**config.mk**
```make
export PLATFORM = ihp-sg13g2
export DESIGN_NAME = usb_rx_unstuff_sync_flat
export DESIGN_NICKNAME = d
export VERILOG_FILES = /design/src/rtl/usb_rx_unstuff_sync_pkg.sv /design/src/rtl/usb_rx_unstuff_sync_if.sv /design/src/rtl/usb_rx_unstuff_sync_bit_unstuff.sv /design/src/rtl/usb_rx_unstuff_sync.sv /design/src/flat_wrapper.sv
export SDC_FILE = /design/constraint.sdc
export NUM_CORES = 1
export LEC_CHECK = 0
export ABC_AREA = 1
export BUFFER_PORTS_ARGS = -buffer_cell sg13g2_buf_2
export CORE_ASPECT_RATIO = 1.1
export CORE_MARGIN = 22
export CORE_UTILIZATION = 55
export CTS_BUF_LIST = sg13g2_buf_8
export CTS_CLUSTER_SIZE = 6
export DETAILED_ROUTE_END_ITERATION = 8
export PLACE_DENSITY = 0.82
export SETUP_SLACK_MARGIN = 0.4
export SYNTH_ARGS = -nofsm -noshare
export SYNTH_HDL_FRONTEND = slang
export SYNTH_SLANG_ARGS = --single-unit
```
**constraint.sdc**
```tcl
create_clock -name clk -period 1.2 [get_ports clk]
set_input_delay 0.18 -clock clk [delete_from_list [all_inputs] [get_ports clk]]
set_output_delay 0.18 -clock clk [all_outputs]
set_load 0.01 [all_outputs]
```
**src/rtl/usb_rx_unstuff_sync_pkg.sv**
```systemverilog
// usb_rx_pkg: shared state encoding and default framing constants for the USB receive unstuff/sync stage.
package usb_rx_pkg;
   typedef enum logic [1:0] {IDLE, DATA, ERROR} state_t;
   localparam logic [7:0] DEF_SYNC_PATTERN = 8'h80;
   localparam int DEF_STUFF_LEN = 6;
   localparam int BYTE_BITS = 8;
endpackage

```
**src/rtl/usb_rx_unstuff_sync_if.sv**
```systemverilog
// usb_rx_unstuff_sync_if: decoded-bit input side and byte/status output side of the receive stage.
interface usb_rx_unstuff_sync_if;
   logic       en;
   logic       d_orig;
   logic       eop;
   logic [7:0] rx_byte;
   logic       byte_valid;
   logic       sync_found;
   logic       rx_active;
   logic       stuff_err;
   logic       align_err;
   logic       eop_done;
   modport master (output en, d_orig, eop,
                   input rx_byte, byte_valid, sync_found, rx_active, stuff_err, align_err, eop_done);
   modport slave (input en, d_orig, eop,
                  output rx_byte, byte_valid, sync_found, rx_active, stuff_err, align_err, eop_done);
endinterface

```
**src/rtl/usb_rx_unstuff_sync_bit_unstuff.sv**
```systemverilog
// usb_rx_bit_unstuff: run-length counter of 1s that flags the stuffed bit slot and stuffing violations.
module usb_rx_bit_unstuff
   import usb_rx_pkg::*;
#(
   parameter int STUFF_LEN = DEF_STUFF_LEN
) (
   input  logic clk,
   input  logic rst,
   input  logic i_load,
   input  logic i_step,
   input  logic i_d,
   output logic o_bit_keep,
   output logic o_stuff_violation
);
   localparam int CW = $clog2(STUFF_LEN + 1);
   logic [CW-1:0] r_ones_cnt;
   logic          w_full;
   assign w_full            = r_ones_cnt == CW'(STUFF_LEN);
   assign o_bit_keep        = !w_full;
   assign o_stuff_violation = w_full && i_d;
   // the stuffed slot always clears the run; a 1 there is an error and the count no longer matters
   always_ff @(posedge clk)
      if (rst) r_ones_cnt <= '0;
      else if (i_load) r_ones_cnt <= CW'(1);
      else if (i_step) r_ones_cnt <= (i_d && !w_full) ? r_ones_cnt + 1'b1 : '0;
endmodule

```
**src/rtl/usb_rx_unstuff_sync.sv**
```systemverilog
// usb_rx_unstuff_sync: finds SYNC, strips stuffed bits, assembles LSB-first bytes and reports EOP/framing status.
module usb_rx_unstuff_sync
   import usb_rx_pkg::*;
#(
   parameter logic [7:0] SYNC_PATTERN = DEF_SYNC_PATTERN,
   parameter int         STUFF_LEN    = DEF_STUFF_LEN
) (
   input logic                   clk,
   input logic                   rst,
   usb_rx_unstuff_sync_if.slave  io_rx
);
   state_t     r_state, w_next;
   logic [6:0] r_sync_sh;
   logic [6:0] r_data_sh;
   logic [2:0] r_bit_cnt;
   logic [7:0] r_rx_byte;
   logic       r_byte_valid, r_sync_found, r_rx_active, r_stuff_err, r_align_err, r_eop_done;
   logic [7:0] w_sync_next;
   logic       w_sync_hit, w_data_en, w_keep, w_stuff, w_byte, w_eop_data;
   logic       w_bit_keep, w_stuff_viol;
   usb_rx_bit_unstuff #(.STUFF_LEN(STUFF_LEN)) u_unstuff (
      .clk               (clk),
      .rst               (rst),
      .i_load            (w_sync_hit),
      .i_step            (w_data_en),
      .i_d               (io_rx.d_orig),
      .o_bit_keep        (w_bit_keep),
      .o_stuff_violation (w_stuff_viol)
   );
   always_ff @(posedge clk)
      if (rst) r_state <= IDLE;
      else r_state <= w_next;
   always_comb
      w_next = (r_state == IDLE) ? (w_sync_hit ? DATA : IDLE)
             : io_rx.eop         ? IDLE
             : w_stuff           ? ERROR
             :                     r_state;
   // shifters keep only the upper 7 bits; the bit shifted out is never observed
   always_comb begin
      w_sync_next = {io_rx.d_orig, r_sync_sh};
      w_sync_hit  = r_state == IDLE && io_rx.en && !io_rx.eop && w_sync_next == SYNC_PATTERN;
      w_data_en   = r_state == DATA && io_rx.en && !io_rx.eop;
      w_keep      = w_data_en && w_bit_keep;
      w_stuff     = w_data_en && w_stuff_viol;
      w_byte      = w_keep && r_bit_cnt == 3'(BYTE_BITS - 1);
      w_eop_data  = r_state == DATA && io_rx.eop;
   end
   always_ff @(posedge clk)
      if (rst) begin
         r_sync_sh    <= '1;
         r_data_sh    <= '0;
         r_bit_cnt    <= '0;
         r_rx_byte    <= '0;
         r_byte_valid <= 1'b0;
         r_sync_found <= 1'b0;
         r_rx_active  <= 1'b0;
         r_stuff_err  <= 1'b0;
         r_align_err  <= 1'b0;
         r_eop_done   <= 1'b0;
      end else begin
         r_sync_found <= w_sync_hit;
         r_byte_valid <= w_byte;
         r_stuff_err  <= w_stuff;
         r_eop_done   <= w_eop_data && r_bit_cnt == '0;
         r_align_err  <= w_eop_data && r_bit_cnt != '0;
         r_rx_active  <= w_next != IDLE;
         if (r_state != IDLE && io_rx.eop) r_sync_sh <= '1;
         else if (r_state == IDLE && io_rx.en && !io_rx.eop) r_sync_sh <= w_sync_next[7:1];
         if (w_keep) r_data_sh <= {io_rx.d_orig, r_data_sh[6:1]};
         if (w_byte) r_rx_byte <= {io_rx.d_orig, r_data_sh};
         if (w_sync_hit) r_bit_cnt <= '0;
         else if (w_keep) r_bit_cnt <= w_byte ? '0 : r_bit_cnt + 1'b1;
      end
   assign io_rx.rx_byte    = r_rx_byte;
   assign io_rx.byte_valid = r_byte_valid;
   assign io_rx.sync_found = r_sync_found;
   assign io_rx.rx_active  = r_rx_active;
   assign io_rx.stuff_err  = r_stuff_err;
   assign io_rx.align_err  = r_align_err;
   assign io_rx.eop_done   = r_eop_done;
endmodule

```
**src/flat_wrapper.sv**
```systemverilog
// flat-port wrapper written by rule: the top's interface ports become plain ports
module usb_rx_unstuff_sync_flat import usb_rx_pkg::*;
#(
   parameter logic [7:0] SYNC_PATTERN = DEF_SYNC_PATTERN,
   parameter int         STUFF_LEN    = DEF_STUFF_LEN
)
  (clk, rst, io_rx_en, io_rx_d_orig, io_rx_eop, io_rx_rx_byte, io_rx_byte_valid, io_rx_sync_found, io_rx_rx_active, io_rx_stuff_err, io_rx_align_err, io_rx_eop_done);
  usb_rx_unstuff_sync_if io_rx_i ();
  input logic clk;
  input logic rst;
  input wire logic [$bits(io_rx_i.en)-1:0] io_rx_en;
  input wire logic [$bits(io_rx_i.d_orig)-1:0] io_rx_d_orig;
  input wire logic [$bits(io_rx_i.eop)-1:0] io_rx_eop;
  output wire logic [$bits(io_rx_i.rx_byte)-1:0] io_rx_rx_byte;
  output wire logic [$bits(io_rx_i.byte_valid)-1:0] io_rx_byte_valid;
  output wire logic [$bits(io_rx_i.sync_found)-1:0] io_rx_sync_found;
  output wire logic [$bits(io_rx_i.rx_active)-1:0] io_rx_rx_active;
  output wire logic [$bits(io_rx_i.stuff_err)-1:0] io_rx_stuff_err;
  output wire logic [$bits(io_rx_i.align_err)-1:0] io_rx_align_err;
  output wire logic [$bits(io_rx_i.eop_done)-1:0] io_rx_eop_done;
  assign io_rx_i.en = io_rx_en;
  assign io_rx_i.d_orig = io_rx_d_orig;
  assign io_rx_i.eop = io_rx_eop;
  assign io_rx_rx_byte = io_rx_i.rx_byte;
  assign io_rx_byte_valid = io_rx_i.byte_valid;
  assign io_rx_sync_found = io_rx_i.sync_found;
  assign io_rx_rx_active = io_rx_i.rx_active;
  assign io_rx_stuff_err = io_rx_i.stuff_err;
  assign io_rx_align_err = io_rx_i.align_err;
  assign io_rx_eop_done = io_rx_i.eop_done;
  usb_rx_unstuff_sync #(.SYNC_PATTERN(SYNC_PATTERN), .STUFF_LEN(STUFF_LEN)) u_core (.clk(clk), .rst(rst), .io_rx(io_rx_i));
endmodule
```
# Word-level counts from Yosys, hierarchy flattened

Index checks and enable logic that the tools add are counted.
Widths: inputs -> output; s select.

Logic and storage cells: 51
Register bits after elaboration: 36
Bits of input ports: 5
Output and inout port bits: 14

Add/sub/neg operators: 2
Eq/ne operators: 4
Multiplexer cells: 8
Reductions and logical operators: 24

Operators by type and width:

| kind                | number |
|---|---|
| $logic_and 1x1->1   | 14 |
| $eq 8x8->1 const B  | 1 |
| $add 3x1->3 const B | 2 |
| $eq 3x3->1 const B  | 2 |
| $mux 2              | 3 |
| $mux 3              | 2 |
| $reduce_bool 2->1   | 3 |
| $reduce_or 2->1     | 2 |
| $logic_not 3->1     | 1 |
| $mux 1              | 3 |
| $reduce_bool 3->1   | 1 |
| $eq 2x1->1 const B  | 1 |
| $logic_not 1->1     | 2 |
| $logic_not 2->1     | 1 |

# Depth between registers and ports, before layout

Gate-level depths: netlist of the first run.

Word-level depth: 8
Depth in mapped cells: 8

# Cells and area by module

From an unflattened synthesis of the first run, not the netlist that was laid out.

Cells, all modules: 187
Area total of the unflattened synthesis: 3060.9 µm²

By module, submodules not included:

| module              | area an instance (µm²) | cells each | instances |
|---|---|---|---|
| usb_rx_unstuff_sync | 2703.5                 | 162        | 1 |
| usb_rx_bit_unstuff  | 357.4                  | 25         | 1 |

# Least setup slack after synthesis of the first run

OpenSTA, ideal clock, no wires.

Path type: register to register
From: register u_core.r_state[0]
To: register u_core.r_rx_byte[6], in the netlist u_core.io_rx.rx_byte[6]
Cell stages (with the launch flop): 9
Path buffers: 1
Data arrival time: 773 ps
Path slack: 308 ps
Cells stage by stage: dfrbpq_1 inv_4 nor2_2 nand2_2 nor2_2 buf_8 nand3_1 nand2_1 nor2_1

Longest elaborated chain between the ends: 5

Ends and longest elaborated chain:

| element                        | RTL line                  | RTL |
|---|---|---|
| from (decl)                    | usb_rx_unstuff_sync.sv:12 | `state_t r_state, w_next;` |
| from (signal assigned)         | usb_rx_unstuff_sync.sv:32 | `else r_state <= w_next;` |
| $eq 2x1->1                     | usb_rx_unstuff_sync.sv:42 | `w_data_en = r_state == DATA && io_rx.en && !io_rx.eop;` |
| $logic_and 1x1->1 (2 in a row) | usb_rx_unstuff_sync.sv:42 |  |
| $logic_and 1x1->1              | usb_rx_unstuff_sync.sv:43 | `w_keep = w_data_en && w_bit_keep;` |
| $logic_and 1x1->1              | usb_rx_unstuff_sync.sv:45 | `w_byte = w_keep && r_bit_cnt == 3'(BYTE_BITS - 1);` |
| to (signal assigned)           | usb_rx_unstuff_sync.sv:70 | `if (w_byte) r_rx_byte <= {io_rx.d_orig, r_data_sh};` |
| to (decl)                      | usb_rx_unstuff_sync.sv:16 | `logic [7:0] r_rx_byte;` |

No other way between the ends.
A chain may end at the register's enable or synchronous reset.

# Worst setup path in the final report of the first run

From: register u_core.r_state[0]
To: register u_core.r_rx_byte[7], in the netlist u_core.io_rx.rx_byte[7]

The elaborated chain is that of the path after synthesis.

==> flow_summary.toml, run 1 <==
[finish]
diodes = 0
syn2layout_area_growth_pct = 35.54
final_util_pct = 77.31
drive_gt1_share_pct = 24.41
final_common_cell = "tiehi"
fin_nets = 298
n_fill_cell = 223
final_cell_mix = "tiehi (36), buf_1 (32), dfrbpq_1 (32)"

[place]
gp_congestion = 0.4639
dpl.hpwl_mm = 3.465
portBuffers = 18

[grt]
antenna_found_initial = 0
grt_max_degree = 9
grt_pass1_vias = 1454
grt_remaining_overflow = 0
track_usage_pct = 5.655
grt_first_pass_wirelength_mm = 8.366

[pwr]
powerDensity_mw_per_mm2 = 624.7
total_leakage_power_uw = 0.1053
ir_drop_mv = 7.632

[floorplanning]
start_util_pct = 57.04
io_pins = 19
fp.dieH_um = 122.0
die_w_um = 114.9
rows = 20
fp.dieArea_mm2 = 0.01402
design.core.area_mm2 = 0.005334
tap-cell-count = 0

[synthesis]
syn_area_mm2 = 0.003043
seq_area_frac_synth_pct = 57.96
synth.distinct_cells = 21
syn_avg_cell_area_um2 = 15.93
ys_ff_latch = 36
syn_inst = 191
yosysWarnings = 1

[status]
status = "finished clean"

[cts]
clkTransAtPathRegs_ps = 30
clkLatencyLatePin_ps = 170
clockBufferDepth = 2
cts_tree = "built"
cts_buffers = 9
cts.sinks = 36
cts_root_buffer = "buf_8"
cts_hold_buf = 0
htreeDepth = 3

[route]
drtPass1Iterations = 4
drc = 0
wl_metal2_mm = 3.169
wl_per_cell_um = 18.19
viasPerCell = 5.024
drtAntennaViolNets = 0
dr_wl_metal4_um = 213
via_count = 1482
wirelength_mm = 5.366
metal3_length_mm = 1.983
drtIter0Drc = 80

[setup_path]
cpPeakStageDelay_ps = 200
path_cells = "inv_4 > nor2_2 > nand2_2 > nor2_2 > buf_1 > nand3_1 > nand2_1 > nor2_1"
arrival_ps = 990
r2r-start = "u_core.r_state[0]"
crit_path_max_fanout = 4
path_class = "reg -> reg"
crit_buf_inv = 2
crit_family = "simple AND/OR/NAND/NOR gates"
critPathLaunchType = "flip-flop"
endpoint_kind = "flip-flop"
path_common_cell = "nor2_2"
worstPathRequired_ps = 1250
slowest_stage = "dfrbpq_2"
cp-startpoint = "u_core.r_state[0]"

[timing]
timing.final.crit_share_pct = 77.80
slew_headroom_pct = 88.32
tightest_slew_ps = 293.0
hold_slack_ps = 218.9
hold_viol_final = 0
rsz0062_at_grt = "true"
clock_skew_ps = 3.940
setup_tns_ps = 0
drv_fanout = 0
fin_crit_ps = 933.6
setup-violations-final = 0
report.final.slew_viol_count = 0
max_freq_mhz = 1071

[run]
cap_violations = 0

[min_path]
hp-class = "in -> reg"
worstHoldStart = "rst"
flip-flops by register name, indices dropped and copies added (netlist names), 2 cells and up:
signal / cells
u_core.r_sync_sh: 7
u_core.io_rx.rx_byte: 8
u_core.r_data_sh: 7
u_core.u_unstuff.r_ones_cnt: 3
u_core.r_state: 2
u_core.r_bit_cnt: 3
worst register-to-register path, delay by kind of cell, from the launching register on:
family / cells / stage delay (ps)
and+or+nand+nor: 6 / 480
DFF: 1 / 200
buffers and inverters: 2 / 150
cell type report:
| type | count | area (um2) | share of cell area (%) |
|---|---|---|---|
| Clock inverter | 4 | 21.77 | 0.5279 |
| Multi-Input combinational cell | 130 | 1154 | 27.98 |
| Sequential cell | 36 | 1771 | 42.94 |
| Timing Repair Buffer | 61 | 582.4 | 14.12 |
| Tie cell | 36 | 261.3 | 6.335 |
| Inverter | 19 | 121.6 | 2.948 |
| Clock buffer | 9 | 212.3 | 5.147 |
stage by stage:
stage / power, uW / cells / setup WS, ps / cell area [um2]
6_report: 2577 / 295 / 266.4 / 4124
5_1_grt: 2651 / 295 / 184.4 / 4124
4_1_cts: 2583 / 290 / 306.2 / 4017
3_5_place_dp: 1700 / 249 / 101.3 / 3471
3_3_place_gp: 1699 / 249 / 156.5 / 3471
2_1_floorplan: 1684 / 226 / 317.4 / 3304
power breakdown:
group / switching [uW] / internal [uW]
logic: 51.5 / 25.6
clock network: 315 / 559
registers: 6.46 / 1620
synth_stat cells:
cell type | instances | area, um2
inv_1 | 18 | 97.98
inv_4 | 1 | 10.89
nor2_1 | 28 | 203.2
tiehi | 1 | 7.258
buf_8 | 1 | 23.59
nand2b_1 | 1 | 9.072
a21oi_1 | 19 | 172.4
nor3_2 | 1 | 16.33
nor3_1 | 5 | 45.36
nand3_1 | 20 | 181.4
o21ai_1 | 8 | 72.58
buf_1 | 1 | 7.258
nor2b_1 | 4 | 36.29
buf_2 | 1 | 9.072
xnor2_1 | 1 | 14.52
nor2b_2 | 1 | 12.70
nand2_2 | 2 | 21.77
dfrbpq_1 | 36 | 1764
nand2_1 | 35 | 254.0
buf_4 | 2 | 29.03
nor2_2 | 5 | 54.43
routing by layer:
metal	up-vias	GRT usage (%)	share of wire, %
Metal1	810	-	-
Metal2	630	16.65	59
Metal5	-	0	0
Metal4	0	0	4.0
Metal3	42	7.217	37
kinds of logic (layout without fill, tap and decap cells):
family,Yosys count,in the layout,share of synthesized area (%)
and+or+nand+nor,102,102,27.43
DFF,36,36,57.96
AOI/OAI and AO/OA,27,27,8.050
buffers and inverters,24,93,5.844
other,1,36,0.2385
xor gates and xnor gates,1,1,0.4770
path summary, 6_finish.rpt:
kind / slack [ps] / cells after the start / to
worst max-delay path: 270 / 8 / u_core.io_rx.rx_byte[7]
worst min register to register: 290 / 2 / u_core.io_rx.rx_byte[2]
worst min-delay path: 220 / 2 / u_core.io_rx.stuff_err
worst max register to register: 270 / 8 / u_core.io_rx.rx_byte[7]
repair_timing:
item                                    in CTS  in global routing
setup buffers                               28                  5
endpoints found under the setup margin      33                 34
pin swaps                                   13                 11
resized for setup                           26                 11
(Power assumes the default switching activity.)
==> run 2, diff against run 1 <==
ABC_AREA = 0   (was 1)
clock period = 0.87 ns   (was 1.2 ns; I/O delays follow)
==> flow_summary.toml, run 2 <==
[status]
status = "finished, violations left"
violations = "setup timing"

[finish]
final_cells = 281
largest_reg_flops = 8
final_util_pct = 82.90
n_fill_cell = 189
final_cell_mix = "nand2_2 (37), tiehi (36), buf_1 (35)"
syn2layout_area_growth_pct = 47.58
fin_nets = 282
final_common_cell = "nand2_2"
diodes = 0
drive_gt1_share_pct = 41.28

[min_path]
hp-class = "in -> reg"

[timing]
report.final.slew_viol_count = 0
tightest_slew_ps = 168.5
fin_crit_ps = 1002
slew_headroom_pct = 93.28
max_freq_mhz = 997.6
setup-violations-final = 23
drv_fanout = 0
timing.final.crit_share_pct = 115.2
fin_ws_ps = -132.4
clock_skew_ps = 3.475
rsz0062_at_grt = "true"
hold_viol_final = 0

[synthesis]
netlist.area_leader.share_pct = 59.67
synth.most_common_cell = "nand2_1"
syn_avg_cell_area_um2 = 17.28
netlist_top_cells_area = "dfrbpq_1 (60%), nand2_1 (12%), a21oi_1 (5.5%)"
yosysTopAreaCell = "dfrbpq_1"
synthTopCellsByCount = "nand2_1 (50), dfrbpq_1 (36), a21oi_1 (18), nand3_1 (9), nor2_1 (9)"
syn_inst = 171
ys_ff_latch = 36
syn_area_mm2 = 0.002956
yosysWarnings = 1
synth.distinct_cells = 27
synthFlopType = "dfrbpq_1"
seq_area_frac_synth_pct = 59.67

[place]
dp.cells = 247
gp_congestion = 0.4717
portBuffers = 18
dpl.hpwl_mm = 3.779

[grt]
antenna_found_initial = 0
grt_max_degree = 9
grt_remaining_overflow = 0
track_usage_pct = 5.673
grt_pass1_vias = 1389
grt_first_pass_wirelength_mm = 8.244

[floorplanning]
rows = 20
tap-cell-count = 0
fp.dieH_um = 120.9
io_pins = 19
fp.dieArea_mm2 = 0.01377
die_w_um = 113.9
design.core.area_mm2 = 0.005262
start_util_pct = 56.17

[cts]
cts_root_buffer = "buf_8"
clkLatencyLatePin_ps = 170
cts.sinks = 36
htreeDepth = 3
cts_tree = "built"
clkTransAtPathRegs_ps = 30
cts_buffers = 9
clockBufferDepth = 2

[setup_path]
r2r_end = "u_core.io_rx.rx_byte[2]"
cp-startpoint = "u_core.r_state[0]"
endpoint_kind = "flip-flop"
arrival_ps = 1050
critPathLaunchType = "flip-flop"
worstPathRequired_ps = 910
crit_path_end = "u_core.io_rx.rx_byte[2]"
regToRegSetupSlack_ps = -130
r2r-start = "u_core.r_state[0]"
crit_path_max_fanout = 5
path_class = "reg -> reg"
reg2reg_depth = 6

[route]
dr_wl_metal4_um = 255
drc = 0
via_count = 1491
wl_metal2_mm = 3.323
metal3_length_mm = 1.981
drtAntennaViolNets = 0
wirelength_mm = 5.560
drtIter0Drc = 87
drtPass1Iterations = 4
wl_per_cell_um = 19.79
highest_layer = "Metal4"
viasPerCell = 5.306

[pwr]
ir_drop_mv = 9.251
powerDensity_mw_per_mm2 = 822.4
total_leakage_power_uw = 0.09144

[run]
cap_violations = 0
==> run 2: cell types whose count changed after synthesis, moves of 5 or more <==
cell     delta
inv_1      -12
nand2_1    +15
nand3_1    -11
nor2_1     -19
nor2_2      -5
o21ai_1     -5
==> run 2: report_power, final <==
| part | switching (uW) | internal, uW | total [uW] |
|---|---|---|---|
| Sequential | 11.3 | 2230 | 2250 |
| Clock | 455 | 779 | 1230 |
| Combinational | 69.8 | 38.7 | 108 |
==> run 2: worst min path at each step <==
stage	slack (ps)	startpoint	cells past startpoint	end
2_1_floorplan	240	io_rx_eop	2	u_core.io_rx.eop_done
3_3_place_gp	280	u_core.io_rx.rx_byte[5]	2	u_core.io_rx.rx_byte[5]
3_5_place_dp	290	u_core.io_rx.rx_byte[6]	2	u_core.io_rx.rx_byte[6]
4_1_cts	120	rst	2	u_core.io_rx.stuff_err
5_1_grt	130	rst	2	u_core.io_rx.stuff_err
6_report	130	rst	2	u_core.io_rx.stuff_err
==> run 2: per-stage QoR <==
step | TNS, ps | cell area, um2 | power, uW | hold slack [ps] | worst slack [ps]
global placement | -200.3 | 3685 | 2349 | 283.0 | -31.48
finish | -1841 | 4362 | 3587 | 127.5 | -132.4
detailed placement | -827.1 | 3685 | 2351 | 291.6 | -69.78
CTS | -641.2 | 4171 | 3588 | 117.6 | -68.77
global route | -3190 | 4362 | 3682 | 125.2 | -188.0
floorplan | 0 | 3329 | 2320 | 235.4 | 10.53
==> run 2: timing repair <==
action / in CTS / in global routing
setup buffers: 12 / 7
setup endpoints to repair: 50 / 50
pin swaps: 9 / 21
gates resized for setup: 26 / 31
gates cloned: 0 / 0
hold buffers: 0 / 0
==> run 2: logic make-up after synthesis <==
group	synth area share, %
flops	59.67
buf+inv	3.560
simple gates	27.13
xor+xnor	0.9822
mux	0.6139
other cells	0.2455
compound gates	7.796
==> run 2: worst max-delay path, cell delays in order (launching register included) <==
cell,delay (ps)
dfrbpq_2,190
nor2b_2,150
buf_1,110
nand4_1,150
buf_2,170
nand2_2,50
a21oi_2,60
==> run 2: area by class of cell <==
type | count | area (um2) | share of cell area [%]
Inverter | 6 | 36.29 | 0.8319
Sequential cell | 36 | 1778 | 40.77
Clock buffer | 9 | 212.3 | 4.867
Multi-Input combinational cell | 120 | 1332 | 30.53
Tie cell | 36 | 261.3 | 5.990
Timing Repair Buffer | 68 | 709.4 | 16.26
Clock inverter | 6 | 32.66 | 0.7488
==> run 2: metal layers <==
metal   global-route usage (%)  up-vias
Metal5                       0        -
Metal4                  0.1080        0
Metal3                   7.620       50
Metal2                   16.13      662
Metal1                       -      779
==> run 3, diff against run 2 <==
clock period = 1 ns   (was 0.87 ns; I/O delays follow)
==> flow_summary.toml, run 3 (same netlist as run 2, synthesis figures left out) <==
[status]
status = "finished clean"

[route]
drtPass1Iterations = 4
drtIter0Drc = 79
drtAntennaViolNets = 0
wl_per_cell_um = 20.41
via_count = 1457
drc = 0
dr_wl_metal4_um = 249
viasPerCell = 5.298
metal3_length_mm = 2.037
wl_metal2_mm = 3.325
wirelength_mm = 5.612

[floorplanning]
fp.dieH_um = 120.9
start_util_pct = 56.17
die_w_um = 113.9
fp.dieArea_mm2 = 0.01377
tap-cell-count = 0
rows = 20
io_pins = 19
design.core.area_mm2 = 0.005262

[timing]
report.final.slew_viol_count = 0
setup-violations-final = 0
fin_crit_ps = 994.6
hold_viol_final = 0
timing.final.crit_share_pct = 99.46
hold_slack_ps = 187.3
rsz0062_at_grt = "true"
drv_fanout = 0
fin_ws_ps = 5.438
clock_skew_ps = 3.564
slew_headroom_pct = 90.89
tightest_slew_ps = 228.4
max_freq_mhz = 1005

[grt]
antenna_found_initial = 0
track_usage_pct = 5.704
grt_pass1_vias = 1358
grt_max_degree = 9
grt_remaining_overflow = 0
grt_first_pass_wirelength_mm = 8.316

[cts]
cts.sinks = 36
cts_hold_buf = 0
cts_root_buffer = "buf_8"
clockBufferDepth = 2
clkTransAtPathRegs_ps = 30
cts_buffers = 9
clkLatencyLatePin_ps = 170
cts_tree = "built"
htreeDepth = 3

[pwr]
ir_drop_mv = 4.905
clkPwrFrac_pct = 34.4
total_leakage_power_uw = 0.08911
swShare_pct = 14.92
comb_power_share_pct = 2.9
p_switching_uw = 465.6
pwr-share-seq_pct = 62.7
internal_power_uw = 2654
powerDensity_mw_per_mm2 = 727.6

[place]
placed_area_mm2 = 0.003529
portBuffers = 18
gp_congestion = 0.4891
pre_cts_slack_ps = -12.27
dpl.hpwl_mm = 3.696

[run]
cap_violations = 0

[setup_path]
reg2reg_depth = 7
endpoint_kind = "flip-flop"
crit_path_max_fanout = 6
regToRegSetupSlack_ps = 5
arrival_ps = 1040
critPathLaunchType = "flip-flop"
path_class = "reg -> reg"
worstPathRequired_ps = 1050

[finish]
final_cell_mix = "nand2_2 (39), tiehi (36), buf_1 (33)"
final_util_pct = 81.48
syn2layout_area_growth_pct = 45.06
diodes = 0
largest_reg_flops = 8
final_common_cell = "nand2_2"
drive_gt1_share_pct = 42.55
fin_nets = 275
fin_area_mm2 = 0.004287
n_fill_cell = 220

[min_path]
hp-class = "in -> reg"
min_path_cells = 2
## run 3: cell types whose count changed in the layout (fill, tap and decap cells not counted), sizes merged
cell / change
inv: +1
buf: -7
## run 3: timing repair
item / 4_1_cts / 5_1_grt
resized for setup: 30 / 32
setup buffers: 18 / 10
hold endpoints to repair: 0 / 0
setup endpoints to repair: 41 / 44
pin swaps: 22 / 28
## run 3: path summary, 6_finish.rpt
path	startpoint	end
setup / recovery	u_core.r_state[0]	u_core.io_rx.rx_byte[7]
hold / removal	rst	u_core.u_unstuff.r_ones_cnt[0]
setup reg to reg	u_core.r_state[0]	u_core.io_rx.rx_byte[7]
hold reg to reg	u_core.u_unstuff.r_ones_cnt[2]	u_core.u_unstuff.r_ones_cnt[2]
## run 3: critical path, stage by stage (launching register included)
cell and delay [ps]:
dfrbpq_2 190, nor2b_2 160, buf_1 110, nand4_1 140, buf_1 120, buf_2 80
nand2_2 40, a21oi_2 50
## run 3: layout make-up
class / count / area (um2) / area share (%)
clock inverter: 7 / 38.10 / 0.8887
timing repair buffer: 61 / 611.5 / 14.26
clock buffer: 9 / 212.3 / 4.951
sequential: 36 / 1784 / 41.60
tie: 36 / 261.3 / 6.094
inverter: 6 / 36.29 / 0.8464
multi-input combinational: 120 / 1344 / 31.36
## run 3: power groups by stage
stage / clock network [uW] / logic (uW) / registers [uW]
2_1_floorplan: 0 / 57.3 / 1960
3_3_place_gp: 0 / 71.3 / 1970
3_5_place_dp: 0 / 73.9 / 1970
4_1_cts: 1090 / 78.5 / 1950
5_1_grt: 1130 / 99.3 / 1960
6_report: 1070 / 89.9 / 1960
## run 3: metrics by stage
step	setup TNS, ps	std cells	power (uW)
6_report	0	275	3120
5_1_grt	-146.3	275	3188
4_1_cts	0	265	3122
3_5_place_dp	-12.27	231	2041
3_3_place_gp	0	231	2036
2_1_floorplan	0	206	2021
## run 3: per-layer routing
| layer | global-route usage (%) | vias up | share of wire (%) |
|---|---|---|---|
| Metal1 | - | 770 | - |
| Metal2 | 16.59 | 641 | 59 |
| Metal3 | 7.379 | 46 | 36 |
| Metal4 | 0.1080 | 0 | 4.4 |
| Metal5 | 0 | - | 0 |
